===== src/rtl/prescaler_pkg.sv =====
// -----------------------------------------------------------------------------
// prescaler_pkg
// Shared constants and helper functions for the prescaler bank.
//   - DEF_* : default parameter values for prescaler_bank
//   - link_cnt_t : link hold counter type (covers the full 1..65535 ms range)
//   - ms_divisor() : oscillator cycles per millisecond
//   - freq_word()  : rounded phase-accumulator increment for a target rate
// Optional feature macro used by the bank: PRESCALER_PHASE_SYNC_EN
// -----------------------------------------------------------------------------
package prescaler_pkg;

  localparam int DEF_OSCRATE       = 12_000_000;
  localparam int DEF_NUM_CH        = 3;
  localparam int DEF_ACC_W         = 24;
  localparam int DEF_BLINK_HALF_MS = 500;
  localparam int DEF_LINK_HOLD_MS  = 64;

  localparam int LINK_CNT_W = 16;
  typedef logic [LINK_CNT_W-1:0] link_cnt_t;

  // Oscillator cycles in one millisecond.
  function automatic int unsigned ms_divisor(input int unsigned oscrate);
    return oscrate / 1000;
  endfunction

  // Frequency word giving an average tick rate of `rate` Hz:
  // round(rate * 2^acc_w / oscrate). Intended for elaboration-time use by
  // integrators and benches; the 64-bit intermediate covers practical rates.
  function automatic longint unsigned freq_word(input longint unsigned rate,
                                                input longint unsigned oscrate,
                                                input int unsigned     acc_w);
    longint unsigned scaled;
    scaled = rate << acc_w;
    return (scaled + (oscrate >> 1)) / oscrate;
  endfunction

endpackage : prescaler_pkg


===== src/rtl/prescaler_bank_phase_acc.sv =====
// -----------------------------------------------------------------------------
// phase_acc
// One fractional clock channel: a phase accumulator advanced by a runtime
// frequency word every cycle while enabled.
// Ports:
//   clk       in   oscillator clock
//   rst_n     in   asynchronous active-low reset
//   enable    in   run enable; low clears the channel on the next edge
//   incr      in   ACC_W-bit frequency word
//   sync_req  in   (PRESCALER_PHASE_SYNC_EN only) clear phase on this edge
//   tick      out  one-cycle pulse on accumulator carry-out
//   clk_out   out  accumulator MSB, registered alongside the accumulator
// Optional feature macro: PRESCALER_PHASE_SYNC_EN
// -----------------------------------------------------------------------------
module phase_acc #(
  parameter int ACC_W = 24
) (
  input  logic             clk,
  input  logic             rst_n,
  input  logic             enable,
  input  logic [ACC_W-1:0] incr,
`ifdef PRESCALER_PHASE_SYNC_EN
  input  logic             sync_req,
`endif
  output logic             tick,
  output logic             clk_out
);

  logic [ACC_W-1:0] acc_q,   acc_d;
  logic             tick_q,  tick_d;
  logic             clk_out_q, clk_out_d;
  logic [ACC_W:0]   sum;
  logic             clear;

  // One extra bit on the add gives the carry that becomes the tick.
  assign sum = {1'b0, acc_q} + {1'b0, incr};

`ifdef PRESCALER_PHASE_SYNC_EN
  // A sync pulse takes priority over the add so all channels restart at
  // phase 0 together.
  assign clear = ~enable | sync_req;
`else
  assign clear = ~enable;
`endif

  always_comb begin
    acc_d     = sum[ACC_W-1:0];
    tick_d    = sum[ACC_W];
    clk_out_d = sum[ACC_W-1];
    if (clear) begin
      acc_d     = '0;
      tick_d    = 1'b0;
      clk_out_d = 1'b0;
    end
  end

  always_ff @(posedge clk or negedge rst_n) begin
    if (!rst_n) begin
      acc_q     <= '0;
      tick_q    <= 1'b0;
      clk_out_q <= 1'b0;
    end else begin
      acc_q     <= acc_d;
      tick_q    <= tick_d;
      clk_out_q <= clk_out_d;
    end
  end

  assign tick    = tick_q;
  assign clk_out = clk_out_q;

endmodule : phase_acc


===== src/rtl/prescaler_bank.sv =====
// -----------------------------------------------------------------------------
// prescaler_bank
// NUM_CH independent fractional clock channels plus millisecond-based status
// outputs (blink LED toggle and serial activity indicator).
// Ports:
//   clk       in   oscillator clock, all logic on rising edge
//   rst_n     in   asynchronous active-low reset
//   enable    in   [NUM_CH]        per-channel run enable
//   incr      in   [NUM_CH*ACC_W]  frequency words, channel i at [i*ACC_W +: ACC_W]
//   rx        in   asynchronous serial line (activity detection only)
//   sync_req  in   (PRESCALER_PHASE_SYNC_EN only) phase-align all channels
//   tick      out  [NUM_CH] one-cycle pulse per accumulator overflow
//   clk_out   out  [NUM_CH] near-50 % square clock (registered accumulator MSB)
//   blink     out  toggles every BLINK_HALF_MS milliseconds
//   link      out  high for LINK_HOLD_MS ms after the last rx edge
// Optional feature macro: PRESCALER_PHASE_SYNC_EN
// -----------------------------------------------------------------------------
module prescaler_bank
  import prescaler_pkg::*;
#(
  parameter int OSCRATE       = DEF_OSCRATE,
  parameter int NUM_CH        = DEF_NUM_CH,
  parameter int ACC_W         = DEF_ACC_W,
  parameter int BLINK_HALF_MS = DEF_BLINK_HALF_MS,
  parameter int LINK_HOLD_MS  = DEF_LINK_HOLD_MS
) (
  input  logic                    clk,
  input  logic                    rst_n,
  input  logic [NUM_CH-1:0]       enable,
  input  logic [NUM_CH*ACC_W-1:0] incr,
  input  logic                    rx,
`ifdef PRESCALER_PHASE_SYNC_EN
  input  logic                    sync_req,
`endif
  output logic [NUM_CH-1:0]       tick,
  output logic [NUM_CH-1:0]       clk_out,
  output logic                    blink,
  output logic                    link
);

  // ---------------------------------------------------------------------------
  // Counter geometry
  // ---------------------------------------------------------------------------
  localparam int unsigned MS_DIV = ms_divisor(OSCRATE);
  localparam int MS_W    = (MS_DIV > 1) ? $clog2(MS_DIV) : 1;
  localparam int BLINK_W = (BLINK_HALF_MS > 1) ? $clog2(BLINK_HALF_MS) : 1;

  localparam logic [MS_W-1:0]    MS_RELOAD    = MS_W'(MS_DIV - 1);
  localparam logic [MS_W-1:0]    MS_ONE       = MS_W'(1);
  localparam logic [BLINK_W-1:0] BLINK_RELOAD = BLINK_W'(BLINK_HALF_MS - 1);
  localparam logic [BLINK_W-1:0] BLINK_ONE    = BLINK_W'(1);
  localparam link_cnt_t          LINK_RELOAD  = link_cnt_t'(LINK_HOLD_MS);
  localparam link_cnt_t          LINK_ONE     = link_cnt_t'(1);

  // ---------------------------------------------------------------------------
  // Phase-accumulator channels
  // ---------------------------------------------------------------------------
  generate
    for (genvar gi = 0; gi < NUM_CH; gi++) begin : g_ch
      phase_acc #(
        .ACC_W (ACC_W)
      ) u_phase_acc (
        .clk      (clk),
        .rst_n    (rst_n),
        .enable   (enable[gi]),
        .incr     (incr[gi*ACC_W +: ACC_W]),
`ifdef PRESCALER_PHASE_SYNC_EN
        .sync_req (sync_req),
`endif
        .tick     (tick[gi]),
        .clk_out  (clk_out[gi])
      );
    end
  endgenerate

  // ---------------------------------------------------------------------------
  // Millisecond timebase
  // ---------------------------------------------------------------------------
  logic [MS_W-1:0] ms_cnt_q, ms_cnt_d;
  logic            ms_tick;

  // ms_tick is the cycle in which the down-counter sits at zero, so it
  // repeats every MS_DIV cycles.
  assign ms_tick  = (ms_cnt_q == '0);
  assign ms_cnt_d = ms_tick ? MS_RELOAD : (ms_cnt_q - MS_ONE);

  // ---------------------------------------------------------------------------
  // Blink
  // ---------------------------------------------------------------------------
  logic [BLINK_W-1:0] blink_cnt_q, blink_cnt_d;
  logic               blink_q,     blink_d;

  always_comb begin
    blink_cnt_d = blink_cnt_q;
    blink_d     = blink_q;
    if (ms_tick) begin
      if (blink_cnt_q == '0) begin
        blink_cnt_d = BLINK_RELOAD;
        blink_d     = ~blink_q;
      end else begin
        blink_cnt_d = blink_cnt_q - BLINK_ONE;
      end
    end
  end

  // ---------------------------------------------------------------------------
  // rx activity detection
  // ---------------------------------------------------------------------------
  // Two synchroniser stages plus one delay stage; all preset to the idle
  // (high) line level so reset release does not fake an edge.
  logic      rx_meta_q, rx_sync_q, rx_dly_q;
  logic      rx_edge;
  link_cnt_t link_cnt_q, link_cnt_d;
  logic      link_q,     link_d;

  assign rx_edge = rx_sync_q ^ rx_dly_q;

  always_comb begin
    link_cnt_d = link_cnt_q;
    // A fresh edge reloads even when it lands on an ms_tick.
    if (rx_edge) begin
      link_cnt_d = LINK_RELOAD;
    end else if (ms_tick && (link_cnt_q != '0)) begin
      link_cnt_d = link_cnt_q - LINK_ONE;
    end
  end

  assign link_d = (link_cnt_q != '0);

  // ---------------------------------------------------------------------------
  // State registers
  // ---------------------------------------------------------------------------
  always_ff @(posedge clk or negedge rst_n) begin
    if (!rst_n) begin
      ms_cnt_q    <= MS_RELOAD;
      blink_cnt_q <= BLINK_RELOAD;
      blink_q     <= 1'b0;
      rx_meta_q   <= 1'b1;
      rx_sync_q   <= 1'b1;
      rx_dly_q    <= 1'b1;
      link_cnt_q  <= '0;
      link_q      <= 1'b0;
    end else begin
      ms_cnt_q    <= ms_cnt_d;
      blink_cnt_q <= blink_cnt_d;
      blink_q     <= blink_d;
      rx_meta_q   <= rx;
      rx_sync_q   <= rx_meta_q;
      rx_dly_q    <= rx_sync_q;
      link_cnt_q  <= link_cnt_d;
      link_q      <= link_d;
    end
  end

  assign blink = blink_q;
  assign link  = link_q;

endmodule : prescaler_bank

===== config.mk =====
export PLATFORM = asap7
export DESIGN_NAME = prescaler_bank
export DESIGN_NICKNAME = d
export VERILOG_FILES = /design/src/rtl/prescaler_pkg.sv /design/src/rtl/prescaler_bank_phase_acc.sv /design/src/rtl/prescaler_bank.sv
export SDC_FILE = /design/constraint.sdc
export NUM_CORES = 1
export LEC_CHECK = 0
export BUFFER_PORTS_ARGS = -buffer_cell BUFx2_ASAP7_75t_R
export CAP_MARGIN = 10
export CORE_MARGIN = 2
export CORE_UTILIZATION = 40
export CORNER = BC
export DETAILED_ROUTE_END_ITERATION = 8
export GPL_TIMING_DRIVEN = 0
export HOLD_SLACK_MARGIN = 5.0
export PLACE_DENSITY = 0.67
export SYNTH_ARGS = -nofsm -noshare
export SYNTH_HDL_FRONTEND = slang
export SYNTH_SLANG_ARGS = --single-unit

===== constraint.sdc =====
# times in ps, capacitances in fF
create_clock -name clk -period 490 [get_ports clk]
set_input_delay 24.5 -clock clk [delete_from_list [all_inputs] [get_ports clk]]
set_output_delay 24.5 -clock clk [all_outputs]
set_load 1 [all_outputs]

Word level (Yosys, flattened, before mapping) --
Index checks and enable logic that the tools add are counted.
Word-level totals: register bits after elaboration 122, output and inout port bits 8, logic and storage cells 44
Cells by class: add/subtract/negate cells 6, muxes and demuxes 13, bitwise logic cells 2, reductions and logical operators 6
Operators with widths (number):
- $add A24 B24 Y25 | 3
- $mux W24 | 3
- $mux W16 | 2
- $reduce_bool A16 Y1 | 1
- $sub A16 B1 Y16 const B | 1
- $logic_not A14 Y1 | 1
- $mux W14 | 1
- $sub A14 B1 Y14 const B | 1
- $logic_not A9 Y1 | 1
- $mux W9 | 1
- $sub A9 B1 Y9 const B | 1
- $mux W1 | 6
- $reduce_and A2 Y1 | 1
- $reduce_bool A2 Y1 | 1
- $logic_and A1 B1 Y1 | 1
- $not A1 Y1 | 1
- $xor A1 B1 Y1 | 1

Depth between registers and ports, before layout --
Gate-level depths: netlist (run 1).
depth in word-level cells 4, gate-level depth with buffers 11, gate-level depth less buffers 11

Cells and area by module --
A second synthesis (run 1) with hierarchy kept.
Unflattened totals: cells, all modules 1094, area, all modules 150.976 µm²
By module, submodules not included:
- phase_acc | times used 3, cells an instance 303, area an instance 39.672 µm², sequential area each 9.477 µm²
- prescaler_bank | times used 1, cells an instance 185, area an instance 31.959 µm², sequential area each 16.680 µm²

Worst setup path before layout (run 1) --
Ideal clock, no wire load.
kind reg-to-reg, start point reg g_ch[2].u_phase_acc.acc_q[0], end point reg g_ch[2].u_phase_acc.acc_q[18], library setup time 14.6 ps, data arrival time 246.2 ps, required time 475.4 ps, slack 229.1 ps, stages on the path, launching flop included 11, clock period less this slack 260.9 ps, path through DFFASRHQNx1 NOR2x1 FAx1 OR2x2 MAJx2 AND2x2 OA22x2 OA33x2 OA211x2 XNOR2x2 AND2x2
On the way: word-level cells in the longest chain between the ends 2
RTL lines:
- start, declared | line prescaler_bank_phase_acc.sv:29 | logic [ACC_W-1:0] acc_q, acc_d;
- start signal, assigned | line prescaler_bank_phase_acc.sv:59 | acc_q <= '0;
- start signal, assigned | line prescaler_bank_phase_acc.sv:63 | acc_q <= acc_d;
- $add A24 B24 Y25 | line prescaler_bank_phase_acc.sv:36 | assign sum = {1'b0, acc_q} + {1'b0, incr};
- $mux W24 | line prescaler_bank_phase_acc.sv:50 | if (clear) begin
- net g_ch[2].u_phase_acc.acc_d[18] | line prescaler_bank_phase_acc.sv:29
The timed path passes the listed nets, and every way through them passes these cells. A chain may end at the register's enable or synchronous reset.

Worst setup path in the final report (run 1) --
start point reg g_ch[1].u_phase_acc.acc_q[0], end point reg g_ch[1].u_phase_acc.acc_q[18]
On the way: word-level cells in the longest chain between the ends 2
RTL lines (line):
- start, declared | prescaler_bank_phase_acc.sv:29
- start signal, assigned | prescaler_bank_phase_acc.sv:59
- start signal, assigned | prescaler_bank_phase_acc.sv:63
- $add A24 B24 Y25 | prescaler_bank_phase_acc.sv:36
- $mux W24 | prescaler_bank_phase_acc.sv:50
- net g_ch[1].u_phase_acc.acc_d[18] | prescaler_bank_phase_acc.sv:29
The timed path passes the listed nets, and every way through them passes these cells.

==> results of run 1 <==
[synthesized netlist by cell type (all sizes together)]
cell	number
OA221	1
AO221	8
AOI22	4
XOR2	16
OR3	15
AO32	4
XNOR2	143
OA31	12
AOI21	18
NAND3	11
INV	124
OR4	2
AND5	6
FA	3
AO31	12
OA33	2
AO222	4
AO211	5
TIEHI	1
AND4	14
BUF	15
NOR2	28
MAJ	68
AOI221	2
DFFASRHQN	119
OA21	50
OAI21	17
NAND2	75
OAI22	3
AO21	36
AOI211	4
AND2	160
OR2	20
AND3	39
OA211	12
OA22	7
[worst max-delay path: stages, from the launching register on]
cell	delay, ps
DFFASRHQNx1	55
NOR2x1	16
FAx1	24
OR2x2	22
MAJx2	21
AND2x2	16
OA22x2	21
OA33x2	26
OA211x2	28
XNOR2x2	20
AND2x2	14
[cells in the final DEF (no fill, tap or decap), types with 17 or more instances in the layout]
master       count
OR2x2           20
AND3x1          37
NAND2x1         75
AOI21x1         18
MAJx2           68
DFFASRHQNx1    119
NOR2x1          28
INVx1          124
BUFx2          145
TIEHIx1        119
AO21x1          36
AND2x2         157
OAI21x1         17
XNOR2x2        143
OA21x2          50
[routing by layer]
metal,share of wire,wire length [um]
M4,0.078,219
M5,0.038,106
M2,0.41,1160
M6,0,0
M3,0.47,1337
M7,0,0
[per-stage QoR]
step	hold WS, ps	cells	setup WS (ps)	total power [mW]	area [um^2]
floorplan	-1.292	1178	229.1	1.847	152.3
global placement	25.87	1401	214.1	1.987	162.5
detailed placement	25.87	1403	217.2	1.991	163.1
CTS	5.822	1481	210.6	2.440	173.3
global route	5.418	1483	204.9	2.519	173.4
finish	9.042	1483	210.1	2.430	173.4
[cells by family (layout without fill, tap and decap cells)]
| logic type | after synthesis | count (layout) | synth area share |
|---|---|---|---|
| buffers and inverters | 139 | 304 | 0.04428 |
| other | 1 | 119 | 0.0002972 |
| AOI/OAI and AO/OA | 201 | 201 | 0.1789 |
| xor gates and xnor gates | 159 | 159 | 0.1733 |
| DFF | 119 | 119 | 0.3065 |
| and+or+nand+nor | 370 | 370 | 0.2319 |
| adders and majority gates | 71 | 71 | 0.06479 |
[layout make-up]
type | instances | area (um^2)
buffer | 15 | 1.094
inverter | 124 | 5.424
timing repair buffer | 133 | 10.21
multi-input combinational | 801 | 95.50
clock inverter | 14 | 3.222
tap | 140 | 4.082
fill | 1826 | 187.8
clock buffer | 18 | 3.601
sequential | 119 | 45.11
tie | 119 | 5.205
[how the worst max path moves through the flow]
stage | to | slack (ps) | start
after floorplan | g_ch[2].u_phase_acc.acc_q[18] | 229 | g_ch[2].u_phase_acc.acc_q[0]
after global placement | rx_meta_q | 214 | rst_n
after detailed placement | g_ch[1].u_phase_acc.acc_q[18] | 217 | g_ch[1].u_phase_acc.acc_q[0]
after CTS | g_ch[1].u_phase_acc.acc_q[18] | 211 | g_ch[1].u_phase_acc.acc_q[0]
after global routing | g_ch[1].u_phase_acc.acc_q[18] | 205 | g_ch[1].u_phase_acc.acc_q[0]
final | g_ch[1].u_phase_acc.acc_q[18] | 210 | g_ch[1].u_phase_acc.acc_q[0]
[registers in the layout (all words and copies together) (netlist names)]
name	count
g_ch.u_phase_acc.tick	3
g_ch.u_phase_acc.acc_q	72
link_cnt_q	16
ms_cnt_q	14
rx_sync_q	1
rx_dly_q	1
link	1
blink_cnt_q	9
rx_meta_q	1
blink	1
[power groups by stage]
| stage | sequential, mW | combinational, mW | clock, mW |
|---|---|---|---|
| 2_1_floorplan | 0.511 | 1.34 | 0 |
| 3_3_place_gp | 0.519 | 1.47 | 0 |
| 3_5_place_dp | 0.521 | 1.47 | 0 |
| 4_1_cts | 0.514 | 1.49 | 0.438 |
| 5_1_grt | 0.519 | 1.55 | 0.453 |
| 6_report | 0.513 | 1.49 | 0.430 |
==> key figures, run 1 <==
Die
  – Die height: around 23 um
  – Die width: 23.18 um
  – Core Box Area: around 360 um^2
  – # IOs: 86
  – Floorplan row count: 70
  – Starting Density: 0.4073
  – DIE AREA: ~540 um^2

Routing
  – Pre-antenna DRT Iters: 6
  – Iteration-0 DRC Markers: 181
  – Mean routed wirelength per cell: 1.904 um
  – Number of remaining DRC errors: 0
  – Via Count: between 9000 and 10000
  – DRT Wirelength: between 2000 and 3000 um
  – Vias/cell: roughly 6.7
  – Post-route ant nets: 0

Final layout
  – Layout Utilization: 0.4801
  – P&R area growth vs syn: 17.85%
  – Share of layout cells above drive strength 1: 0.5182
  – Fin nets: approximately 1400
  – Antenna diode count: 0

Global route
  – Gr ovfl total: 0
  – Global Route M2 Usage: 0.1458
  – Vias in the first global route: between 9000 and 10000
  – GRT Util Overall: 0.06381
  – M3 Resource Use GR: 0.1249
  – M4 global-route usage: 0.02160
  – Largest net degree at the start of global routing: 50
  – GR peak layer: M2
  – First-pass GRT wire length: ~4500 um

Clock network
  – Post-CTS Setup Repair Bufs: 0
  – Hold-fix buffers, CTS: between 40 and 50
  – CTS sink count: 119
  – Clock-pin slew on the worst setup and hold paths: 13 ps
  – Num CTS Buffers: 17
  – CTS tree: done
  – CTS max path bufs: 2
  – H-tree depth: 4
  – Root Driver: BUFx4
  – Clk Latency, worst-skew pair: roughly 64 ps
  – PostCTS Resize Cnt: 0

Setup path
  – RR Startpoint: g_ch[1].u_phase_acc.acc_q[0]
  – CP max FO: 4
  – CP endpoint kind: flop
  – Worst Setup Path Type: reg2reg
  – Arrival time worst endpoint: 328 ps
  – Startpoint Class: flop
  – WP data required: between 500 and 600 ps
  – Reg2reg setup slack: 210 ps
  – Path depth of the worst reg2reg path: 10
  – RR Endpoint: g_ch[1].u_phase_acc.acc_q[18]

Hold path
  – Hold path cells: 4
  – Hold Path End: g_ch[2].u_phase_acc.acc_q[0]
  – Worst Hold Class: in2reg
  – Worst Hold Launch: enable[2]

Synth
  – Synth top area share: 0.3065
  – Average size of a mapped cell: about 0.14 um^2
  – Synth area leader: DFFASRHQNx1
  – Distinct cell type count after synthesis: 39
  – Register area share after synthesis: 0.3065
  – Syn Std Cell Area: approximately 150 um^2
  – Register bit total from synthesis: roughly 120
  – Synth warnings: 1
  – Synthesized instance count: approximately 1100
  – Top post-synthesis cells by area: DFFASRHQNx1 (31%), XNOR2x2 (16%), AND2x2 (9.3%)

Pwr
  – Flop pwr share: 0.211
  – Switch Pwr: approximately 940 uW
  – LEAKAGE: 105.6 nW
  – P_int: 1.489 mW
  – Max rail drop VDD: 3.729 mV
  – Clk pwr share: 0.177
  – Sw frac: 0.3872
  – Pwr/cell area: 14010 nW/um^2
  – Logic gate share of total power: 0.612

STA
  – Final period util: 0.5712
  – Fin crit period: between 200 and 300 ps
  – # setup viols final: 0
  – Slew HR: 0.6771
  – TNS Setup: 0 ps
  – Max Slew Vio Count: 0
  – RSZ-0062 raised after global routing: false
  – Final hold vios: 0
  – Fmax: roughly 3600 MHz
  – Final Skew: around 4.0 ps
  – Slew @ Worst Pin: ~100 ps

Outcome
  – Status: finished clean

Place
  – HPWL after DPL: roughly 2200 um
  – Gpl congestion: between 0.5 and 0.6
  – I/O Buffers: 83

Flow run
  – Max-Cap Viols: 0
Note: power is estimated with default switching activity, not from simulation.
==> inputs of run 2 (changes only) <==
==> constraint.sdc (replaced) <==
# times in ps, capacitances in fF
create_clock -name clk -period 280 [get_ports clk]
set_input_delay 14 -clock clk [delete_from_list [all_inputs] [get_ports clk]]
set_output_delay 14 -clock clk [all_outputs]
set_load 1 [all_outputs]
==> run 2 against run 1 <==
  * Core utilization is 1.7 points higher
  * Flip-flop and latch count is the same
  * Maximum frequency grew 1.4%
  * Critical path depth is the same
  * Via count is 3.5% higher
  * Critical endpoint unchanged
==> key figures, run 2 (synthesis results as in run 1) <==
STA
  – Final hold vios: 0 (unchanged)
  – RSZ-0062 raised after global routing: true
  – Fin crit period: 276.0 ps (-3.853 ps)
  – Fmax: 3623 MHz (+1.4%)
  – Slew @ Worst Pin: 110.3 ps (+6.997 ps)
  – # setup viols final: 0 (unchanged)
  – Final Skew: 4.026 ps (+0.03182 ps)
  – Final period util: 0.9858 (+0.4146)
  – TNS Setup: 0 ps (unchanged)
  – Slew HR: 0.6553 (-0.02186)
  – Max Slew Vio Count: 0 (unchanged)

Setup path
  – Worst Setup SP: g_ch[1].u_phase_acc.acc_q[0]
  – CP endpoint kind: flop
  – Reg2reg setup slack: 4 ps (-206 ps)
  – CP max FO: 4 (unchanged)
  – RR Endpoint: g_ch[1].u_phase_acc.acc_q[18]
  – Startpoint Class: flop
  – CP Capture Point: g_ch[1].u_phase_acc.acc_q[18]
  – Worst Setup Path Type: reg2reg
  – Path depth of the worst reg2reg path: 10 (unchanged)
  – RR Startpoint: g_ch[1].u_phase_acc.acc_q[0]
  – WP data required: 328 ps (-210 ps)
  – Arrival time worst endpoint: 324 ps (-4 ps)

Outcome
  – Status: finished clean

Die
  – Starting Density: 0.4073 (unchanged)
  – # IOs: 86 (unchanged)
  – Core Box Area: 361.3 um^2 (unchanged)
  – Die width: 23.18 um (unchanged)
  – Floorplan row count: 70 (unchanged)
  – Die height: 23.18 um (unchanged)
  – DIE AREA: 537.4 um^2 (unchanged)

Routing
  – Via Count: 10300 (+3.5%)
  – M2 Wirelength: 1174 um (+1.2%)
  – Max Used Layer: M5
  – Vias/cell: 6.584 (-1.8%)
  – Iteration-0 DRC Markers: 168 (-7.2%)
  – Post-route ant nets: 0 (unchanged)
  – WL M4: 215 um (-1.8%)
  – Pre-antenna DRT Iters: 5 (-1)
  – Mean routed wirelength per cell: 1.832 um (-3.8%)
  – DRT Wirelength: 2865 um (+1.5%)
  – Number of remaining DRC errors: 0 (unchanged)
  – DR WL M3: 1390 um (+4.0%)

Final layout
  – Fin nets: 1492 (+5.7%)
  – Antenna diode count: 0 (unchanged)
  – Number of flip-flops in the largest register: 72 (unchanged)
  – Fill cells: 1823 (-0.16%)
  – Most common cell after layout, fill and taps aside: BUFx2
  – Share of layout cells above drive strength 1: 0.5456 (+0.02740)
  – Top reg by flops: g_ch.u_phase_acc.acc_q
  – Commonest non-fill, non-tap cells in the layout: BUFx2 (222), AND2x2 (157), XNOR2x2 (143)
  – P&R area growth vs syn: 21.90%
  – Final non-filler cell total: 1564 (+5.5%)
  – Biggest regs: g_ch.u_phase_acc.acc_q x72, link_cnt_q x16, ms_cnt_q x14

Place
  – Placed cells: 1403 (unchanged)
  – Gpl congestion: 0.5941 (unchanged)
  – HPWL after DPL: 2247 um (unchanged)
  – I/O Buffers: 83 (unchanged)

Global route
  – GRT Util Overall: 0.06470 (+0.0008894)
  – Gr ovfl total: 0 (unchanged)
  – First-pass GRT wire length: 4588 um (+2.1%)
  – Largest net degree at the start of global routing: 50 (unchanged)
  – Vias in the first global route: 9644 (+3.8%)

Flow run
  – Max-Cap Viols: 0 (unchanged)

Hold path
  – Worst Hold Class: in2reg

Pwr
  – Pwr/cell area: 24040 nW/um^2 (+72%)
  – Max rail drop VDD: 6.532 mV (+75%)
  – LEAKAGE: 109.4 nW (+3.6%)

Clock network
  – PostCTS Resize Cnt: 0 (unchanged)
  – Root Driver: BUFx4
  – Num CTS Buffers: 17 (unchanged)
  – CTS max path bufs: 2 (unchanged)
  – H-tree depth: 4 (unchanged)
  – CTS tree: done
  – Clock-pin slew on the worst setup and hold paths: 13 ps (about the same)
  – CTS sink count: 119 (unchanged)
  – Clk Latency, worst-skew pair: 64 ps (about the same)
run 2: cell count changes in the layout (fill, tap and decap cells not counted):
cell / delta
BUFx2: +77
BUFx3: +4
run 2: worst min path at each step:
| stage | startpoint | end | cells after the start |
|---|---|---|---|
| 3_5_place_dp | rx | rx_meta_q | 1 |
| 4_1_cts | incr[18] | g_ch[0].u_phase_acc.acc_q[18] | 4 |
| 2_1_floorplan | rst_n | blink_cnt_q[0] | 0 |
| 3_3_place_gp | rx | rx_meta_q | 1 |
| 5_1_grt | incr[54] | g_ch[2].u_phase_acc.acc_q[6] | 4 |
| 6_report | incr[62] | g_ch[2].u_phase_acc.acc_q[14] | 4 |
run 2: worst max-delay path: stages (launching register included):
cell	delay (ps)
DFFASRHQNx1	53
NOR2x1	16
FAx1	23
OR2x2	22
MAJx2	21
AND2x2	16
OA22x2	21
OA33x2	26
OA211x2	28
XNOR2x2	20
AND2x2	14
run 2: per-layer routing:
layer  GRT usage  up-vias
M7             0        -
M6             0        0
M5       0.01618        0
M4       0.01865       61
M3        0.1312      371
M2        0.1483     5747
M1             -     4119
run 2: layout make-up:
class	count	area, um^2	share of cell area
plain buffers	15	1.094	0.006095
clock buffers	18	3.601	0.02007
clock inverters	14	3.222	0.01796
inverters	124	5.424	0.03023
repair buffers	214	16.17	0.09013
flip-flops and latches	119	45.11	0.2514
well taps	140	4.082	0.02275
tie cells	119	5.205	0.02901
multi-input cells	801	95.50	0.5323
run 2: what timing repair did:
| action | 4_1_cts | 5_1_grt |
|---|---|---|
| endpoints found under the setup margin | 0 | 3 |
| setup buffers | 0 | 4 |
| hold buffers | 122 | 3 |
| hold endpoints to repair | 147 | 3 |
run 2: power breakdown:
group	internal (mW)	switching, mW
Combinational	1.50	1.16
Sequential	0.741	0.156
Clock	0.405	0.348
Total	2.65	1.66
run 2: per-stage QoR:
stage          power, mW  instance area (um^2)  setup slack (ps)  hold WS [ps]  utilization
2_1_floorplan      3.232                 152.3             19.12        -11.79            -
3_3_place_gp       3.477                 162.5             6.602         15.37       0.4497
3_5_place_dp       3.485                 163.1             7.156         15.37       0.4515
4_1_cts            4.324                 178.8            0.6324         5.192       0.4950
5_1_grt            4.470                 179.4            -2.626         4.925       0.4966
6_report           4.312                 179.4             3.966         7.932       0.4966
==> inputs of run 3 (changes only) <==
--- a/config.mk
+++ b/config.mk
@@ -10,7 +10,9 @@
 export CORE_MARGIN = 2
 export CORE_UTILIZATION = 40
 export CORNER = BC
+export CTS_BUF_LIST = BUFx2_ASAP7_75t_R
 export DETAILED_ROUTE_END_ITERATION = 8
+export GPL_ROUTABILITY_DRIVEN = 0
 export GPL_TIMING_DRIVEN = 0
 export HOLD_SLACK_MARGIN = 5.0
 export PLACE_DENSITY = 0.67
==> constraint.sdc (replaced) <==
# times in ps, capacitances in fF
create_clock -name clk -period 350 [get_ports clk]
set_input_delay 17.5 -clock clk [delete_from_list [all_inputs] [get_ports clk]]
set_output_delay 17.5 -clock clk [all_outputs]
set_load 1 [all_outputs]
==> run 3 against run 2 <==
  * Non-clock buffer count grew 5
  * Sequential power fell by 20%
  * Die area stayed put
  * Core utilization down 0.55 points
  * Count of clock-buffer cells in the layout down 1
  * Sequential share of layout area is 0.28 points higher
  * Cell area is 1.1% lower
  * Clock skew grew 1.8 ps
  * Largest power group unchanged
  * Highest routed layer unchanged
==> key figures, run 3 (synthesis results as in run 1) <==
Routing
  – WL M4: 214 um (-0.47%)
  – Mean routed wirelength per cell: 1.830 um (about the same)
  – Iteration-0 DRC Markers: 178 (+6.0%)
  – DRT Wirelength: 2872 um (+0.24%)
  – Post-route ant nets: 0 (unchanged)
  – Pre-antenna DRT Iters: 4 (-1)
  – Number of remaining DRC errors: 0 (unchanged)
  – Max Used Layer: M5
  – M2 Wirelength: 1168 um (-0.51%)
  – Vias/cell: 6.572 (-0.19%)
  – Via Count: 10310 (+0.13%)
  – DR WL M3: 1405 um (+1.1%)

STA
  – Final period util: 0.8129 (-0.1729)
  – Fin crit period: 284.5 ps (+8.496 ps)
  – Final Skew: 5.817 ps (+1.791 ps)
  – Slew @ Worst Pin: 108.3 ps (-1.985 ps)
  – Slew HR: 0.6615 (+0.006202)
  – # setup viols final: 0 (unchanged)
  – Max Slew Vio Count: 0 (unchanged)
  – TNS Setup: 0 ps (unchanged)
  – Final hold vios: 0 (unchanged)
  – Fmax: 3515 MHz (-3.0%)
  – RSZ-0062 raised after global routing: false

Setup path
  – Arrival time worst endpoint: 335 ps (+11 ps)
  – CP max FO: 4 (unchanged)
  – Worst Setup SP: g_ch[1].u_phase_acc.acc_q[0]
  – Path depth of the worst reg2reg path: 11 (+1)
  – WP data required: 400 ps (+72 ps)
  – RR Endpoint: g_ch[1].u_phase_acc.tick
  – CP Capture Point: g_ch[1].u_phase_acc.tick
  – Worst Setup Path Type: reg2reg
  – CP endpoint kind: flop
  – RR Startpoint: g_ch[1].u_phase_acc.acc_q[0]
  – Startpoint Class: flop
  – Reg2reg setup slack: 65 ps (+62 ps)

Clock network
  – Clk Latency, worst-skew pair: 64 ps (about the same)
  – CTS sink count: 119 (unchanged)
  – CTS tree: done
  – Post-CTS Setup Repair Bufs: 0 (unchanged)
  – Clock-pin slew on the worst setup and hold paths: 31 ps (+18 ps)
  – Root Driver: BUFx2
  – H-tree depth: 4 (unchanged)
  – Hold-fix buffers, CTS: 122 (unchanged)
  – CTS max path bufs: 2 (unchanged)
  – Num CTS Buffers: 17 (unchanged)
  – PostCTS Resize Cnt: 0 (unchanged)

Final layout
  – Fin nets: 1497 (+0.34%)
  – Share of layout cells above drive strength 1: 0.5472 (+0.001590)
  – Top reg by flops: g_ch.u_phase_acc.acc_q
  – Commonest non-fill, non-tap cells in the layout: BUFx2 (248), AND2x2 (157), XNOR2x2 (143)
  – P&R area growth vs syn: 20.55%
  – Antenna diode count: 0 (unchanged)
  – Most common cell after layout, fill and taps aside: BUFx2
  – Biggest regs: g_ch.u_phase_acc.acc_q x72, link_cnt_q x16, ms_cnt_q x14
  – Final non-filler cell total: 1569 (+0.32%)
  – Layout Cell Area excl Fill: 177.4 um^2 (-1.1%)
  – Number of flip-flops in the largest register: 72 (unchanged)

Place
  – HPWL after DPL: 2247 um (unchanged)
  – Post-DP Area: 163.1 um^2 (unchanged)
  – I/O Buffers: 83 (unchanged)
  – Placed cells: 1403 (unchanged)

Die
  – Core Box Area: 361.3 um^2 (unchanged)
  – Die height: 23.18 um (unchanged)
  – # IOs: 86 (unchanged)
  – Floorplan row count: 70 (unchanged)
  – Starting Density: 0.4073 (unchanged)
  – Die width: 23.18 um (unchanged)
  – DIE AREA: 537.4 um^2 (unchanged)

Pwr
  – LEAKAGE: 106.7 nW (-2.4%)
  – Max rail drop VDD: 4.036 mV (-38%)
  – Power, Total: 3.207 mW (-26%)
  – Pwr/cell area: 18080 nW/um^2 (-25%)

Outcome
  – Status: finished clean

Global route
  – Vias in the first global route: 9660 (+0.17%)
  – Gr ovfl total: 0 (unchanged)
  – First-pass GRT wire length: 4573 um (-0.33%)
  – GRT Util Overall: 0.06462 (-0.00007603)
  – Largest net degree at the start of global routing: 50 (unchanged)

Flow run
  – Max-Cap Viols: 0 (unchanged)

Hold path
  – Worst Hold Class: in2reg
run 3: cell types whose count changed in the layout (fill, tap and decap cells not counted):
| cell | before | now |
|---|---|---|
| BUFx2 | 222 | 248 |
| BUFx10 | 16 | 0 |
| BUFx3 | 5 | 1 |
| BUFx12 | 1 | 0 |
| BUFx4 | 1 | 0 |
| INVx2 | 0 | 1 |
run 3: how the worst min path moves through the flow:
stage | end | cells after the start | from | slack, ps
floorplan | blink_cnt_q[0] | 0 | rst_n | -8
global placement | rx_meta_q | 1 | rx | 19
detailed placement | rx_meta_q | 1 | rx | 19
CTS | g_ch[0].u_phase_acc.acc_q[23] | 5 | enable[0] | 5
global route | g_ch[0].u_phase_acc.acc_q[3] | 5 | incr[3] | 5
finish | g_ch[0].u_phase_acc.acc_q[3] | 5 | incr[3] | 13
run 3: critical path, stage by stage (launching register included):
cell and delay (ps):
DFFASRHQNx1 59, NOR2x1 16, FAx1 24, OR2x2 22, MAJx2 21, AO211x2 20
AO31x2 15, OA211x2 29, OAI21x1 14, AND4x1 23, OA21x2 15, BUFx2 12
run 3: power by group:
part           total [mW]  internal [mW]  leakage [nW]  switching, mW
registers           0.714          0.589          13.3          0.125
logic                2.13           1.20          91.4          0.926
clock network       0.364          0.106          2.03          0.258
run 3: cell type report:
type                       count  area (um^2)
clock buffer                  17        1.239
fill                        1857        183.9
timing repair buffer         219        16.48
multi-input combinational    801        95.50
sequential                   119        45.11
tie                          119        5.205
clock inverter                15        3.281
buffer                        15        1.094
tap                          140        4.082
inverter                     124        5.424
run 3: metal layers:
metal | track usage | vias up
M1 | - | 4129
M2 | 0.1473 | 5756
M3 | 0.1308 | 364
M4 | 0.01880 | 62
M5 | 0.01729 | 0
M6 | 0 | 0
M7 | 0 | -
run 3: metrics by stage:
stage	utilization	worst slack, ps	hold WS (ps)
floorplan	-	89.12	-8.292
global placement	0.4497	76.60	18.87
detailed placement	0.4515	77.16	18.87
CTS	0.4886	65.39	5.093
global route	0.4910	57.79	4.824
finish	0.4910	65.47	12.59
